File: src/rtl/counter_run_ctrl.sv
// rtl/counter_run_ctrl.sv - run sequencer for an external WIDTH-bit enable counter (option: COUNTER_RUN_CTRL_PERIODIC_EN)
module counter_run_ctrl #(
    parameter int WIDTH = 8
) (
    input  logic             clk,
    input  logic             rst,
    input  logic             cmd_valid,
    output logic             cmd_ready,
    input  logic [WIDTH-1:0] cmd_limit,
`ifdef COUNTER_RUN_CTRL_PERIODIC_EN
    input  logic             cmd_periodic,
`endif
    input  logic             pause,
    input  logic             abort,
    output logic             cnt_rst,
    output logic             cnt_enable,
    input  logic [WIDTH-1:0] cnt_count,
    output logic             busy,
    output logic             done,
    output logic             aborted
);

    typedef enum logic [1:0] {
        ST_IDLE  = 2'd0,
        ST_CLEAR = 2'd1,
        ST_RUN   = 2'd2,
        ST_DONE  = 2'd3
    } state_t;

    state_t           state;
    logic [WIDTH-1:0] limit_q;
    logic             periodic_q;
    logic             done_q;
    logic             aborted_q;
    logic             periodic_in;
    logic             terminal;

`ifdef COUNTER_RUN_CTRL_PERIODIC_EN
    assign periodic_in = cmd_periodic;
`else
    assign periodic_in = 1'b0;
`endif

    // >= rather than == so a counter that somehow overshoots still terminates
    assign terminal = (cnt_count >= limit_q);

    // Sequencer: accept, clear the counter, run to the limit, report
    always_ff @(posedge clk) begin
        if (rst) begin
            state      <= ST_IDLE;
            limit_q    <= '0;
            periodic_q <= 1'b0;
            done_q     <= 1'b0;
            aborted_q  <= 1'b0;
        end else begin
            done_q    <= 1'b0;
            aborted_q <= 1'b0;
            case (state)
                ST_IDLE: begin
                    // abort is deliberately ignored here; a command may land alongside it
                    if (cmd_valid) begin
                        limit_q    <= cmd_limit;
                        periodic_q <= periodic_in;
                        state      <= ST_CLEAR;
                    end
                end
                ST_CLEAR: begin
                    if (abort) begin
                        aborted_q <= 1'b1;
                        state     <= ST_IDLE;
                    end else begin
                        state <= ST_RUN;
                    end
                end
                ST_RUN: begin
                    // abort outranks terminal detection in the same cycle
                    if (abort) begin
                        aborted_q <= 1'b1;
                        state     <= ST_IDLE;
                    end else if (terminal) begin
                        done_q <= 1'b1;
                        state  <= periodic_q ? ST_CLEAR : ST_DONE;
                    end
                end
                ST_DONE: begin
                    state <= ST_IDLE;
                end
                default: begin
                    state <= ST_IDLE;
                end
            endcase
        end
    end

    assign cmd_ready  = !rst && (state == ST_IDLE);
    assign busy       = (state != ST_IDLE);
    assign cnt_rst    = rst || (state == ST_CLEAR);
    // enable drops as soon as count reaches the limit, so limit = max never wraps
    assign cnt_enable = (state == ST_RUN) && !pause && !abort && !terminal;
    assign done       = done_q;
    assign aborted    = aborted_q;

endmodule

File: config.mk
export PLATFORM = ihp-sg13g2
export DESIGN_NAME = counter_run_ctrl
export DESIGN_NICKNAME = d
export VERILOG_FILES = /design/src/rtl/counter_run_ctrl.sv
export SDC_FILE = /design/constraint.sdc
export NUM_CORES = 1
export LEC_CHECK = 0
export BUFFER_PORTS_ARGS = -buffer_cell sg13g2_buf_2
export CORE_AREA = 20 20 83 86
export DETAILED_ROUTE_END_ITERATION = 10
export DIE_AREA = 0 0 103 106
export GPL_ROUTABILITY_DRIVEN = 0
export PLACE_DENSITY = 0.53
export RECOVER_POWER = 50
export SETUP_SLACK_MARGIN = 0.1
export SLEW_MARGIN = 15
export SYNTH_ARGS = -nofsm -noshare
export SYNTH_HDL_FRONTEND = slang
export SYNTH_SLANG_ARGS = --single-unit
File: constraint.sdc
create_clock -name clk -period 0.8 [get_ports clk]
set_input_delay 0.08 -clock clk [delete_from_list [all_inputs] [get_ports clk]]
set_output_delay 0.08 -clock clk [all_outputs]
set_load 0.01 [all_outputs]
======== Yosys cells after proc, flatten, opt, wreduce, memory -nomap -nowiden ========
Index checks and enable logic that the tools add are counted.
W data, S select, Z words.
word-level totals
  register bits after elaboration ......... 12
  latch bits .............................. 0
  memory bits (writable) .................. 0
  memory bits (read-only) ................. 0
  input port bits ......................... 21
  output and inout port bits .............. 6
  memories ................................ 0
operators by class
  add/sub/neg operators ................... 0
  $mul .................................... 0
  divide/modulo/power cells ............... 0
  order comparisons ....................... 1
  equality and inequality tests ........... 5
  shift operators ......................... 0
  multiplexer cells ....................... 7
  bitwise gates (word level) .............. 2
  reductions and logical operators ........ 16
operators by type and width
  kind                  count
  $ge A8 B8 Y1          1
  $mux W2               4
  $pmux W2 S4           1
  $eq A2 B2 Y1 const B  2
  $logic_and A1 B1 Y1   4
  $logic_not A1 Y1      4
  $reduce_and A2 Y1     2
  $reduce_or A2 Y1      2
  $ne A3 B3 Y1 const B  1
  $reduce_or A3 Y1      1
  $eq A2 B1 Y1 const B  1
  $logic_not A2 Y1      1
  $mux W1               2
  $ne A2 B2 Y1 const B  1
  $not A1 Y1            2
  $reduce_bool A2 Y1    1
  $logic_or A1 B1 Y1    1

======== Depth between registers and ports, before layout ========
Gate-level depths: netlist (run 1).
  depth in word-level cells ............... 4
  mapped depth ............................ 5
  mapped depth without buffers ............ 5

======== Worst setup path after synthesis (run 1) ========
No wires, ideal clock.
  path type ............................... register to register
  start ................................... register limit_q[6]
  end ..................................... register state[0]
  setup time .............................. 0.124 ns
  data arrival time ....................... 0.719 ns
  data required time ...................... 0.676 ns
  slack ................................... -0.044 ns
  cell stages (with the launch flop) ...... 6
  path buffers ............................ 0
  clock period less this slack ............ 0.844 ns
  path through ............................ dfrbpq_1 > nand2b_2 > a221oi_1 > a22oi_1 > or3_1 > a21oi_2
on the way
  cells in the longest elaborated chain, start to end .. 3
ends and longest elaborated chain
  item                         line  text
  start, declared              31    logic [WIDTH-1:0] limit_q;
  start signal, assigned       62    limit_q <= cmd_limit;
  $ge A8 B8 Y1                 45    assign terminal = (cnt_count >= limit_q);
  $ne A3 B3 Y1 (no line)       --
  $reduce_and A2 Y1 (no line)  --
  end signal, assigned         82    state <= periodic_q ? ST_CLEAR : ST_DONE;
  end, declared                30    state_t state;
Every way passes these cells.
A chain may end at the register's enable or synchronous reset.

======== Final worst setup path (run 1) ========
  start ................................... register limit_q[2]
  end ..................................... register state[0]
Same word-level chain as after synthesis.

==> out/metrics.json, run 1 <==
{
  "clk-insertion-delay-late": {"value": 0.17, "unit": "ns"},
  "failing_checks": {"value": "setup timing"},
  "drive_gt1_frac": {"value": 0.295},
  "pin_count_of_the_biggest_net_entering_global_routing": {"value": 9},
  "rsz0062_at_grt": {"value": "yes"},
  "die_w": {"value": 103, "unit": "um"},
  "cts_buffer_depth": {"value": 2},
  "firstDrtPassIters": {"value": 4},
  "setup.worst_path.end_class": {"value": "flip-flop"},
  "global_route.overflow_total": {"value": 0},
  "grt_first_pass_wirelength": {"value": 4100, "unit": "um"},
  "initial_utilization": {"value": 0.308},
  "synth.avg_cell_area": {"value": 14.7, "unit": "um2"},
  "ctsHtreeMaxLevel": {"value": 1},
  "floorplan.rows": {"value": 16},
  "gr-usage-metal4": {"value": 0},
  "ctsHoldBuffers": {"value": 0},
  "post-route-worst-setup-slack": {"value": -0.307, "unit": "ns"},
  "crit_required": {"value": 0.85, "unit": "ns"},
  "tightestPinTransition": {"value": 0.162, "unit": "ns"},
  "floorplan.die.height": {"value": 106, "unit": "um"},
  "gr-max-usage-layer": {"value": "Metal2"},
  "hold_path_class": {"value": "primary input to flip-flop"},
  "synthesis.area": {"value": 0.00116, "unit": "mm2"},
  "timing.final.hold_violations": {"value": 0},
  "maxSlewViolCount": {"value": 0},
  "clkSinkCount": {"value": 12},
  "clk_skew": {"value": 0.00503, "unit": "ns"},
  "clockPowerShare": {"value": 0.158},
  "syn-instance-count": {"value": 79},
  "grt_pass1_vias": {"value": 657},
  "finalInstanceArea": {"value": 0.00164, "unit": "mm2"},
  "pins_over_their_fanout_limit": {"value": 0},
  "switching_part_of_the_total_power": {"value": 0.171},
  "cellInternalPower": {"value": 0.00101, "unit": "W"},
  "synth_area_leaders": {"value": "dfrbpq_1 51%, nand2_1 11%, a21oi_1 6.2%, nand2b_1 5.5%, nor2b_1 4.7%"},
  "setup_viol": {"value": 3},
  "power.static_leakage": {"value": 136, "unit": "nW"},
  "slew_headroom": {"value": 0.936},
  "cts_tree": {"value": "done"},
  "netlist.area_leader.share": {"value": 0.505},
  "drc_errors_left": {"value": 0},
  "synth_sequential_area_ratio": {"value": 0.505},
  "grtUsagemetal3": {"value": 0.0573},
  "routed_wire_length_per_instance": {"value": 19.4, "unit": "um"},
  "antenna_cells_inserted": {"value": 0},
  "synth_cell_types": {"value": 17},
  "final_net_count": {"value": 155},
  "clock_pin_slew_on_the_worst_setup_and_hold_paths": {"value": 0.07, "unit": "ns"},
  "timing.setup.critical_path_class": {"value": "flip-flop to flip-flop"},
  "cts-root-buf": {"value": "buf_2"},
  "cts_made_buffers": {"value": 3},
  "placed_cell_area": {"value": 0.00158, "unit": "mm2"},
  "ys_seq_elements": {"value": 12},
  "yosysWarningCount": {"value": 1},
  "ant_nets": {"value": 0},
  "detailroute.via_count": {"value": 608},
  "drt_first_iter_violations": {"value": 10},
  "status": {"value": "finished, violations left"},
  "power.density_cell_area": {"value": 740, "unit": "mW/mm2"},
  "drt_wl_total": {"value": 2560, "unit": "um"},
  "dp_worst_setup_slack": {"value": -0.118, "unit": "ns"},
  "critPathLaunchType": {"value": "flip-flop"},
  "final_hpwl_from_detailed_placement": {"value": 2150, "unit": "um"},
  "cell_type_contributing_the_most_total_cell_area_after_synthesis": {"value": "dfrbpq_1"},
  "placeableCoreArea": {"value": 0.00377, "unit": "mm2"},
  "ir_worst_vdd": {"value": 16.6, "unit": "mV"},
  "floorplan.die_area": {"value": 0.0109, "unit": "mm2"},
  "cap_violations": {"value": 0},
  "p_comb_frac": {"value": 0.138},
  "seq_power_share": {"value": 0.704},
  "numPortBuffers": {"value": 26},
  "pin_count": {"value": 27},
  "max_fclk": {"value": 903, "unit": "MHz"},
  "metal2_track_usage_gr": {"value": 0.0897},
  "global_route.usage.total": {"value": 0.0355},
  "drt-vias-per-instance": {"value": 4.61},
  "grt_antenna_before_repair": {"value": 0},
  "worst_ep_arrival_time": {"value": 1.15, "unit": "ns"},
  "switchingPower": {"value": 0.000208, "unit": "W"},
  "post-layout-total-power": {"value": 0.00122, "unit": "W"},
  "path_max_fanout": {"value": 3},
  "floorplan.tapcells": {"value": 0},
  "finalCriticalPeriod": {"value": 1.11, "unit": "ns"},
  "period_share": {"value": 1.38},
  "flow.area_growth_from_synthesis": {"value": 41.2, "unit": "%"}
}
## metal layers
| metal | vias up | wire length (um) |
|---|---|---|
| Metal5 | - | 0 |
| Metal4 | 0 | 0 |
| Metal3 | 0 | 1140 |
| Metal2 | 245 | 1420 |
| Metal1 | 363 | - |
## placed cells by master, fill, tap and decap left out, drive strengths merged
master  netlist  routed
a21oi         9       9
nand4         3       3
nor2          4       4
nor3          3       3
inv           7       7
and2          1       1
nand2b        8       8
or3           1       1
dfrbpq       12      12
a22oi         1       1
buf           2      44
nand2        18      18
a221oi        3       3
nor2b         6       6
tiehi         1      12
## flip-flops by register name, summed over array words and instances (netlist names)
signal	flops
state	2
limit_q	8
done	1
aborted	1
## cell type report
class	count	area (um2)
Clock buffer	3	27.2
Fill cell	257	2130
Inverter	7	38.1
Multi-Input combinational cell	57	537
Sequential cell	12	593
Tie cell	12	87.1
Timing Repair Buffer	41	359
## cell families after synthesis
kind of cell / count (synthesis) / share of synthesized area
AO/OA/AOI/OAI: 13 / 0.122
buffers and inverters: 9 / 0.0452
flip-flops: 12 / 0.505
other: 1 / 0.00624
AND/OR/NAND/NOR: 44 / 0.321
## power groups by stage
stage,clock network (W),registers [W],logic (W)
floorplan,0,0.000867,0.0000830
global placement,0,0.000868,0.000167
detailed placement,0,0.000869,0.000168
CTS,0.000208,0.000853,0.000170
global route,0.000229,0.000856,0.000189
finish,0.000192,0.000856,0.000168
## synthesized netlist by cell type, drive strengths merged
| cell | number |
|---|---|
| a21oi | 9 |
| a221oi | 3 |
| a22oi | 1 |
| and2 | 1 |
| buf | 2 |
| dfrbpq | 12 |
| inv | 7 |
| nand2 | 18 |
| nand2b | 8 |
| nand4 | 3 |
| nor2 | 4 |
| nor2b | 6 |
| nor3 | 3 |
| or3 | 1 |
| tiehi | 1 |
## path summary, 6_finish.rpt
check                          start                       to  slack, ns  cells after the start
max          limit_q[2]$_SDFFE_PP0P_    state[0]$_SDFFE_PP0P_      -0.31                      8
min reg2reg  limit_q[0]$_SDFFE_PP0P_  limit_q[0]$_SDFFE_PP0P_       0.31                      2
max reg2reg  limit_q[2]$_SDFFE_PP0P_    state[0]$_SDFFE_PP0P_      -0.31                      8
min                            abort    state[1]$_SDFFE_PP0P_       0.04                      2
## critical path: stages, from the launching register on
cell	delay [ns]
dfrbpq_2	0.20
nand2b_1	0.09
a221oi_1	0.14
a221oi_1	0.12
buf_1	0.09
buf_1	0.06
buf_1	0.06
or3_1	0.17
a21oi_2	0.06
## stage by stage
stage	std cells	TNS, ns	hold WS, ns	util
after floorplan	90	-0.0607	0.133	-
after global placement	126	-0.264	0.215	0.420
after detailed placement	126	-0.300	0.222	0.420
after CTS	132	-0.898	0.0310	0.434
after global routing	132	-1.25	0.0255	0.435
final	132	-0.871	0.0375	0.435
## timing repair
item,in CTS,in global routing
setup buffers,3,0
pin swaps,4,4
endpoints found under the setup margin,14,14
resized for setup,2,4
No activity file was read; power rests on OpenSTA's default activity.
==> inputs of run 2 (changes only) <==
HOLD_SLACK_MARGIN = 0.06   (was not set)
==> run 2 against run 1 <==
  * The run still ends with setup timing unresolved
  * Die area stayed put
  * Core utilization is 0.87 points higher
  * Non-clock buffer count is 2 higher
  * Routed wire length is 0.62% higher
  * Clock skew hardly changed
  * Combinational power is 4% higher
  * First-iteration DRC count stayed put
  * Critical endpoint unchanged
  * Critical path type unchanged
  * Design area is 2.0% higher
  * Sequential cell count stayed put
==> out/metrics.json, run 2 (synthesized netlist as in run 1, its figures left out) <==
{
  "finalCoreUtilization": {"value": 0.444, "change": "+0.00865"},
  "most-common-layout-cells": {"value": "28 x buf_2, 17 x nand2_1, 15 x buf_1"},
  "cts_made_buffers": {"value": 3, "change": "unchanged"},
  "placeableCoreArea": {"value": 0.00377, "unit": "mm2", "change": "unchanged"},
  "pin_count_of_the_biggest_net_entering_global_routing": {"value": 9, "change": "unchanged"},
  "worst_ep_arrival_time": {"value": 1.15, "unit": "ns", "change": "about the same"},
  "drt_first_iter_violations": {"value": 10, "change": "unchanged"},
  "crit_required": {"value": 0.85, "unit": "ns", "change": "about the same"},
  "drt_wl_total": {"value": 2580, "unit": "um", "change": "+0.62%"},
  "floorplan.tapcells": {"value": 0, "change": "unchanged"},
  "floorplan.die.height": {"value": 106, "unit": "um", "change": "unchanged"},
  "die_w": {"value": 103, "unit": "um", "change": "unchanged"},
  "min_from": {"value": "cmd_limit[0]"},
  "rsz0062_at_grt": {"value": "yes"},
  "detailroute.via_count": {"value": 613, "change": "+0.82%"},
  "critical_path.reg2reg.startpoint": {"value": "limit_q[2]$_SDFFE_PP0P_"},
  "routed_wire_length_per_instance": {"value": 19.2, "unit": "um", "change": "-0.88%"},
  "floorplan.rows": {"value": 16, "change": "unchanged"},
  "ant_nets": {"value": 0, "change": "unchanged"},
  "max_fclk": {"value": 909, "unit": "MHz", "change": "+0.67%"},
  "power.density_cell_area": {"value": 730, "unit": "mW/mm2", "change": "-1.5%"},
  "floorplan.die_area": {"value": 0.0109, "unit": "mm2", "change": "unchanged"},
  "clkSinkCount": {"value": 12, "change": "unchanged"},
  "critical-path-slowest-cell": {"value": "dfrbpq_2"},
  "cell_type_group_with_the_largest_total_delay_on_the_critical_path": {"value": "compound AO/OA/AOI/OAI gates"},
  "timing.critical_path.mode_cell": {"value": "buf_1"},
  "largest_register": {"value": "limit_q"},
  "drc_errors_left": {"value": 0, "change": "unchanged"},
  "tightestPinTransition": {"value": 0.154, "unit": "ns", "change": "-0.00719 ns"},
  "initial_utilization": {"value": 0.308, "change": "unchanged"},
  "clk-insertion-delay-late": {"value": 0.17, "unit": "ns", "change": "about the same"},
  "top_flop_regs": {"value": "limit_q (8), state (2)"},
  "reg2reg_to": {"value": "state[0]$_SDFFE_PP0P_"},
  "ir_worst_vdd": {"value": 16.6, "unit": "mV", "change": "about the same"},
  "drive_gt1_frac": {"value": 0.291, "change": "-0.00441"},
  "global_route.usage.total": {"value": 0.0357, "change": "+0.000193"},
  "cts_buffer_depth": {"value": 2, "change": "unchanged"},
  "wl_metal4": {"value": 0, "unit": "um", "change": "unchanged"},
  "clk_skew": {"value": 0.00510, "unit": "ns", "change": "+0.0000626 ns"},
  "status": {"value": "finished, violations left"},
  "regToRegSetupSlack": {"value": -0.30, "unit": "ns", "change": "about the same"},
  "final_hpwl_from_detailed_placement": {"value": 2150, "unit": "um", "change": "unchanged"},
  "grt_first_pass_wirelength": {"value": 4130, "unit": "um", "change": "+0.71%"},
  "cts-root-buf": {"value": "buf_2"},
  "filler_cell_count": {"value": 256, "change": "-0.39%"},
  "final_net_count": {"value": 157, "change": "+1.3%"},
  "critPathLaunchType": {"value": "flip-flop"},
  "whs_path_depth": {"value": 3, "change": "+1"},
  "numPortBuffers": {"value": 26, "change": "unchanged"},
  "pins_over_their_fanout_limit": {"value": 0, "change": "unchanged"},
  "pin_count": {"value": 27, "change": "unchanged"},
  "power.static_leakage": {"value": 134, "unit": "nW", "change": "-1.2%"},
  "antenna_cells_inserted": {"value": 0, "change": "unchanged"},
  "rr_worst_depth": {"value": 8, "change": "unchanged"},
  "cts_tree": {"value": "done"},
  "metal2Wirelength": {"value": 1430, "unit": "um", "change": "+0.42%"},
  "path_cells": {"value": "nand2b_1 -> a221oi_1 -> a221oi_1 -> buf_1 -> buf_1 -> buf_1 -> or3_1 -> a21oi_2"},
  "firstDrtPassIters": {"value": 3, "change": "-1"},
  "timing.final.hold_violations": {"value": 0, "change": "unchanged"},
  "period_share": {"value": 1.37, "change": "-0.00920"},
  "worstHoldEndpoint": {"value": "limit_q[0]$_SDFFE_PP0P_"},
  "worst_path_largest_cell_delay": {"value": 0.20, "unit": "ns", "change": "about the same"},
  "maxSlewViolCount": {"value": 0, "change": "unchanged"},
  "path_max_fanout": {"value": 3, "change": "unchanged"},
  "slew_headroom": {"value": 0.938, "change": "+0.00287"},
  "worst-path-buf-inv": {"value": 3, "change": "unchanged"},
  "timing.hold.ws": {"value": 0.0721, "unit": "ns", "change": "+0.0346 ns"},
  "drt-vias-per-instance": {"value": 4.57, "change": "-0.68%"},
  "cap_violations": {"value": 0, "change": "unchanged"},
  "setup_viol": {"value": 3, "change": "unchanged"},
  "global_route.overflow_total": {"value": 0, "change": "unchanged"},
  "setup.worst_path.end_class": {"value": "flip-flop"},
  "finalCriticalPeriod": {"value": 1.10, "unit": "ns", "change": "-0.00736 ns"},
  "route.metal3.wl": {"value": 1150, "unit": "um", "change": "+0.79%"},
  "clock_pin_slew_on_the_worst_setup_and_hold_paths": {"value": 0.07, "unit": "ns", "change": "about the same"},
  "largest_register_ffs": {"value": 8, "change": "unchanged"},
  "ctsHtreeMaxLevel": {"value": 1, "change": "unchanged"},
  "failing_checks": {"value": "setup timing"},
  "timing.setup.critical_path_class": {"value": "flip-flop to flip-flop"},
  "final_common_cell": {"value": "buf_2"},
  "flow.area_growth_from_synthesis": {"value": 44.0, "unit": "%"},
  "hold_path_class": {"value": "primary input to flip-flop"},
  "grt_antenna_before_repair": {"value": 0, "change": "unchanged"},
  "post-route-worst-setup-slack": {"value": -0.300, "unit": "ns", "change": "+0.00736 ns"},
  "grt_pass1_vias": {"value": 662, "change": "+0.76%"}
}
-- run 2: worst max-delay path by stage --
stage	start	to	slack [ns]	cells after the start
after CTS	limit_q[2]$_SDFFE_PP0P_	cnt_enable	-0.31	6
after global routing	limit_q[1]$_SDFFE_PP0P_	cnt_enable	-0.41	6
final	limit_q[2]$_SDFFE_PP0P_	state[0]$_SDFFE_PP0P_	-0.30	8
after global placement	limit_q[2]$_SDFFE_PP0P_	cnt_enable	-0.10	6
after detailed placement	limit_q[2]$_SDFFE_PP0P_	cnt_enable	-0.12	6
after floorplan	limit_q[2]$_SDFFE_PP0P_	state[0]$_SDFFE_PP0P_	-0.04	5
-- run 2: area by class of cell --
cell class,instances,area [um2],share of cell area
tie cells,12,87.1,0.0520
clock buffers,3,27.2,0.0163
repair buffers,43,392,0.234
flip-flops and latches,12,593,0.354
inverters,7,38.1,0.0228
multi-input cells,57,537,0.321
-- run 2: report_power, final --
part / switching, W / total, W / internal, W
combinational: 0.0000810 / 0.000174 / 0.0000927
sequential: 0.0000112 / 0.000857 / 0.000845
clock: 0.000116 / 0.000192 / 0.0000751
total: 0.000209 / 0.00122 / 0.00101
-- run 2: what timing repair did --
item                                    4_1_cts  5_1_grt
setup buffers                                 3        0
resized for setup                             2        4
endpoints found under the setup margin       14       14
hold buffers                                  1        1
pin swaps                                     4        4
hold endpoints to repair                      1        1
-- run 2: worst min-delay path: cells and delay by family --
kind,cells,cell delay (ns)
AOI/OAI and AO/OA,1,0.04
buffers and inverters,1,0.06
and+or+nand+nor,1,0.03
-- run 2: layer usage --
metal | global-route usage | up-vias | share of wire
Metal5 | 0 | - | 0
Metal2 | 0.0901 | 246 | 0.55
Metal4 | 0 | 0 | 0
Metal3 | 0.0576 | 0 | 0.45
Metal1 | - | 367 | -
-- run 2: metrics by stage --
stage / TNS [ns] / instance area, um2 / cells / setup WS [ns] / total power (W)
6_report: -0.846 / 1670 / 134 / -0.300 / 0.00122
5_1_grt: -1.25 / 1670 / 134 / -0.409 / 0.00128
4_1_cts: -0.898 / 1650 / 133 / -0.307 / 0.00123
3_5_place_dp: -0.300 / 1580 / 126 / -0.118 / 0.00104
3_3_place_gp: -0.264 / 1580 / 126 / -0.102 / 0.00104
2_1_floorplan: -0.0607 / 1260 / 90 / -0.0395 / 0.000950
==> inputs of run 3 (changes only) <==
ABC_AREA = 1   (was not set)
CORE_AREA = 18 18 81 84   (was 20 20 83 86)
DIE_AREA = 0 0 99 102   (was 0 0 103 106)
PLACE_DENSITY = 0.55   (was 0.53)
==> run 3 against run 2 <==
  * The run still ends with setup timing unresolved
  * Non-clock buffer count rose by 12
  * Sequential power is 4.7% higher
  * Clock power barely moved
  * Total power grew 16%
  * Critical path depth rose by 5
  * Critical path type unchanged
==> out/metrics.json, run 3 <==
{
  "floorplan.die.height": {"value": 102, "unit": "um", "change": "-3.8%"},
  "synth-main-ff-cell": {"value": "dfrbpq_1"},
  "routed_wire_length_per_instance": {"value": 17.8, "unit": "um", "change": "-7.6%"},
  "maxSlewViolCount": {"value": 0, "change": "unchanged"},
  "tightestPinTransition": {"value": 0.138, "unit": "ns", "change": "-0.0163 ns"},
  "floorplan.tapcells": {"value": 0, "change": "unchanged"},
  "pin_count_of_the_biggest_net_entering_global_routing": {"value": 9, "change": "unchanged"},
  "detailroute.via_count": {"value": 702, "change": "+15%"},
  "grt_antenna_before_repair": {"value": 0, "change": "unchanged"},
  "timing.final.hold_violations": {"value": 0, "change": "unchanged"},
  "ant_nets": {"value": 0, "change": "unchanged"},
  "crit_required": {"value": 0.85, "unit": "ns", "change": "about the same"},
  "drc_errors_left": {"value": 0, "change": "unchanged"},
  "synth.avg_cell_area": {"value": 14.2, "unit": "um2", "change": "-3.7%"},
  "synth_cell_types": {"value": 21, "change": "+4"},
  "numPortBuffers": {"value": 26, "change": "unchanged"},
  "antenna_cells_inserted": {"value": 0, "change": "unchanged"},
  "clkSinkCount": {"value": 12, "change": "unchanged"},
  "critPathLaunchType": {"value": "flip-flop"},
  "rr_worst_depth": {"value": 13, "change": "+5"},
  "drt_wl_total": {"value": 2740, "unit": "um", "change": "+6.2%"},
  "most-common-layout-cells": {"value": "30 x buf_2, 23 x buf_1, 13 x inv_1"},
  "finalCoreUtilization": {"value": 0.471, "change": "+0.0277"},
  "placeableCoreArea": {"value": 0.00401, "unit": "mm2", "change": "+6.2%"},
  "largest_register": {"value": "limit_q"},
  "cts_made_buffers": {"value": 3, "change": "unchanged"},
  "failing_checks": {"value": "setup timing"},
  "final_common_cell": {"value": "buf_2"},
  "top_count_cell_post_synth": {"value": "inv_1"},
  "yosysWarningCount": {"value": 1, "change": "unchanged"},
  "status": {"value": "finished, violations left"},
  "regToRegSetupSlack": {"value": -0.34, "unit": "ns", "change": "-0.04 ns"},
  "ir_worst_vdd": {"value": 9.23, "unit": "mV", "change": "-44%"},
  "global_route.overflow_total": {"value": 0, "change": "unchanged"},
  "clock_pin_slew_on_the_worst_setup_and_hold_paths": {"value": 0.06, "unit": "ns", "change": "about the same"},
  "reg2reg_to": {"value": "limit_q[3]$_SDFFE_PP0P_"},
  "finalInstanceArea": {"value": 0.00189, "unit": "mm2", "change": "+13%"},
  "placed_cell_area": {"value": 0.00163, "unit": "mm2", "change": "+2.9%"},
  "clk-insertion-delay-late": {"value": 0.17, "unit": "ns", "change": "about the same"},
  "grtUsagemetal3": {"value": 0.0617, "change": "+0.00408"},
  "post-route-worst-setup-slack": {"value": -0.337, "unit": "ns", "change": "-0.0376 ns"},
  "syn-instance-count": {"value": 87, "change": "+10%"},
  "slew_headroom": {"value": 0.945, "change": "+0.00651"},
  "synth_area_leaders": {"value": "dfrbpq_1 48%, a21oi_1 8.1%, o21ai_1 7.4%, inv_1 6.2%, nand2_2 5.3%"},
  "netlist.area_leader.share": {"value": 0.477, "change": "-0.0290"},
  "synth_sequential_area_ratio": {"value": 0.477, "change": "-0.0290"},
  "cap_violations": {"value": 0, "change": "unchanged"},
  "gr-usage-metal4": {"value": 0.00141, "change": "+0.00141"},
  "cts-root-buf": {"value": "buf_2"},
  "ys_seq_elements": {"value": 12, "change": "unchanged"},
  "finalCriticalPeriod": {"value": 1.14, "unit": "ns", "change": "+0.0376 ns"},
  "critical_path.reg2reg.startpoint": {"value": "limit_q[3]$_SDFFE_PP0P_"},
  "rsz0062_at_grt": {"value": "yes"},
  "firstDrtPassIters": {"value": 4, "change": "+1"},
  "timing.setup.critical_path_class": {"value": "flip-flop to flip-flop"},
  "drt-vias-per-instance": {"value": 4.56, "change": "-0.35%"},
  "cts_tree": {"value": "done"},
  "clk_skew": {"value": 0.00569, "unit": "ns", "change": "+0.000595 ns"},
  "flow.area_growth_from_synthesis": {"value": 53.2, "unit": "%"},
  "max_fclk": {"value": 879, "unit": "MHz", "change": "-3.3%"},
  "power.density_cell_area": {"value": 752, "unit": "mW/mm2", "change": "+3.0%"},
  "cell_type_contributing_the_most_total_cell_area_after_synthesis": {"value": "dfrbpq_1"},
  "pins_over_their_fanout_limit": {"value": 0, "change": "unchanged"},
  "global_route.usage.total": {"value": 0.0405, "change": "+0.00473"},
  "pin_count": {"value": 27, "change": "unchanged"},
  "setup.worst_path.end_class": {"value": "flip-flop"},
  "final_hpwl_from_detailed_placement": {"value": 2130, "unit": "um", "change": "-1.1%"},
  "largest_register_ffs": {"value": 8, "change": "unchanged"},
  "grt_first_pass_wirelength": {"value": 4480, "unit": "um", "change": "+8.6%"},
  "drive_gt1_frac": {"value": 0.409, "change": "+0.118"},
  "synthesis.area": {"value": 0.00123, "unit": "mm2", "change": "+6.1%"},
  "metal2_track_usage_gr": {"value": 0.103, "change": "+0.0128"},
  "power.static_leakage": {"value": 137, "unit": "nW", "change": "+2.4%"},
  "path_max_fanout": {"value": 3, "change": "unchanged"},
  "dp_worst_setup_slack": {"value": -0.110, "unit": "ns", "change": "+0.00815 ns"},
  "die_w": {"value": 99, "unit": "um", "change": "-3.9%"},
  "top_flop_regs": {"value": "limit_q (8), state (2)"},
  "gr-max-usage-layer": {"value": "Metal2"},
  "initial_utilization": {"value": 0.308, "change": "-0.000481"},
  "period_share": {"value": 1.42, "change": "+0.0470"},
  "most_used_standard_cells_in_the_synthesized_netlist": {"value": "14 x inv_1, 12 x dfrbpq_1, 11 x a21oi_1"},
  "worst_setup_path_startpoint": {"value": "limit_q[3]$_SDFFE_PP0P_"},
  "grt_pass1_vias": {"value": 770, "change": "+16%"},
  "worst_ep_arrival_time": {"value": 1.18, "unit": "ns", "change": "+0.03 ns"},
  "drt_first_iter_violations": {"value": 44, "change": "+34"},
  "hold_path_class": {"value": "primary input to flip-flop"},
  "floorplan.rows": {"value": 17, "change": "+1"},
  "cp-endpoint": {"value": "limit_q[3]$_SDFFE_PP0P_"},
  "final_net_count": {"value": 177, "change": "+13%"},
  "ctsHtreeMaxLevel": {"value": 1, "change": "unchanged"},
  "cts_buffer_depth": {"value": 2, "change": "unchanged"},
  "setup_viol": {"value": 13, "change": "+10"},
  "floorplan.die_area": {"value": 0.0101, "unit": "mm2", "change": "-7.5%"}
}
run 3: changes by cell type in the layout (fill, tap and decap cells not counted), sizes merged, moves of 3 or more:
cell / previous run / this run
nand2: 18 / 13
a21oi: 9 / 12
nor2b: 6 / 2
buf: 44 / 56
nand2b: 8 / 1
nand4: 3 / 0
o21ai: 0 / 10
a221oi: 3 / 0
inv: 7 / 19
run 3: cell type report:
cell class / instances / area (um2)
multi-input cells: 53 / 544
tie cells: 12 / 87.1
fillers: 277 / 2120
flip-flops and latches: 12 / 595
clock buffers: 3 / 27.2
repair buffers: 55 / 515
inverters: 19 / 122
run 3: layer usage:
metal	routed length, um	part of all wire	up-vias
Metal5	0	0	-
Metal1	-	-	407
Metal4	80	0.029	0
Metal2	1510	0.55	276
Metal3	1150	0.42	19
run 3: power breakdown:
| part | internal [W] | switching (W) | total, W |
|---|---|---|---|
| Combinational | 0.000171 | 0.000160 | 0.000331 |
| Sequential | 0.000877 | 0.0000203 | 0.000897 |
| Clock | 0.0000751 | 0.000117 | 0.000192 |
| Total | 0.00112 | 0.000298 | 0.00142 |
run 3: cells by family after synthesis:
kind of cell / count (synthesis) / synth area share
AOI/OAI and AO/OA: 25 / 0.193
xor gates and xnor gates: 2 / 0.0235
buffers and inverters: 21 / 0.112
DFF: 12 / 0.477
other: 1 / 0.00588
and+or+nand+nor: 26 / 0.190
run 3: through the flow:
step	power, W	hold WS [ns]	std cells	setup TNS, ns
finish	0.00142	0.0889	154	-1.57
CTS	0.00139	0.0776	151	-0.724
detailed placement	0.00115	0.208	134	-0.200
global placement	0.00115	0.207	134	-0.170
floorplan	0.00105	0.138	98	0
global route	0.00150	0.0814	154	-2.44
run 3: timing repair:
item,CTS,global route
resized for setup,14,8
setup buffers,12,3
pin swaps,3,4
gates cloned,0,0
hold endpoints to repair,2,0
hold buffers,2,0
endpoints found under the setup margin,14,14
run 3: worst max-delay path, stage by stage, from the launching register on:
cell and delay, ns:
dfrbpq_2 0.23, inv_4 0.03, buf_1 0.06, buf_1 0.07, buf_1 0.07, buf_1 0.06, buf_1 0.06, buf_1 0.06
buf_1 0.06, buf_2 0.07, buf_1 0.06, buf_1 0.06, buf_1 0.07, a21oi_2 0.05
run 3: worst min-delay path by stage:
| stage | startpoint | end | slack (ns) | cells after the start |
|---|---|---|---|---|
| 6_report | abort | aborted$_SDFF_PP0_ | 0.09 | 3 |
| 3_3_place_gp | abort | state[1]$_SDFFE_PP0P_ | 0.21 | 2 |
| 5_1_grt | abort | aborted$_SDFF_PP0_ | 0.08 | 3 |
| 3_5_place_dp | abort | state[1]$_SDFFE_PP0P_ | 0.21 | 2 |
| 2_1_floorplan | abort | state[1]$_SDFFE_PP0P_ | 0.14 | 1 |
| 4_1_cts | abort | aborted$_SDFF_PP0_ | 0.08 | 3 |
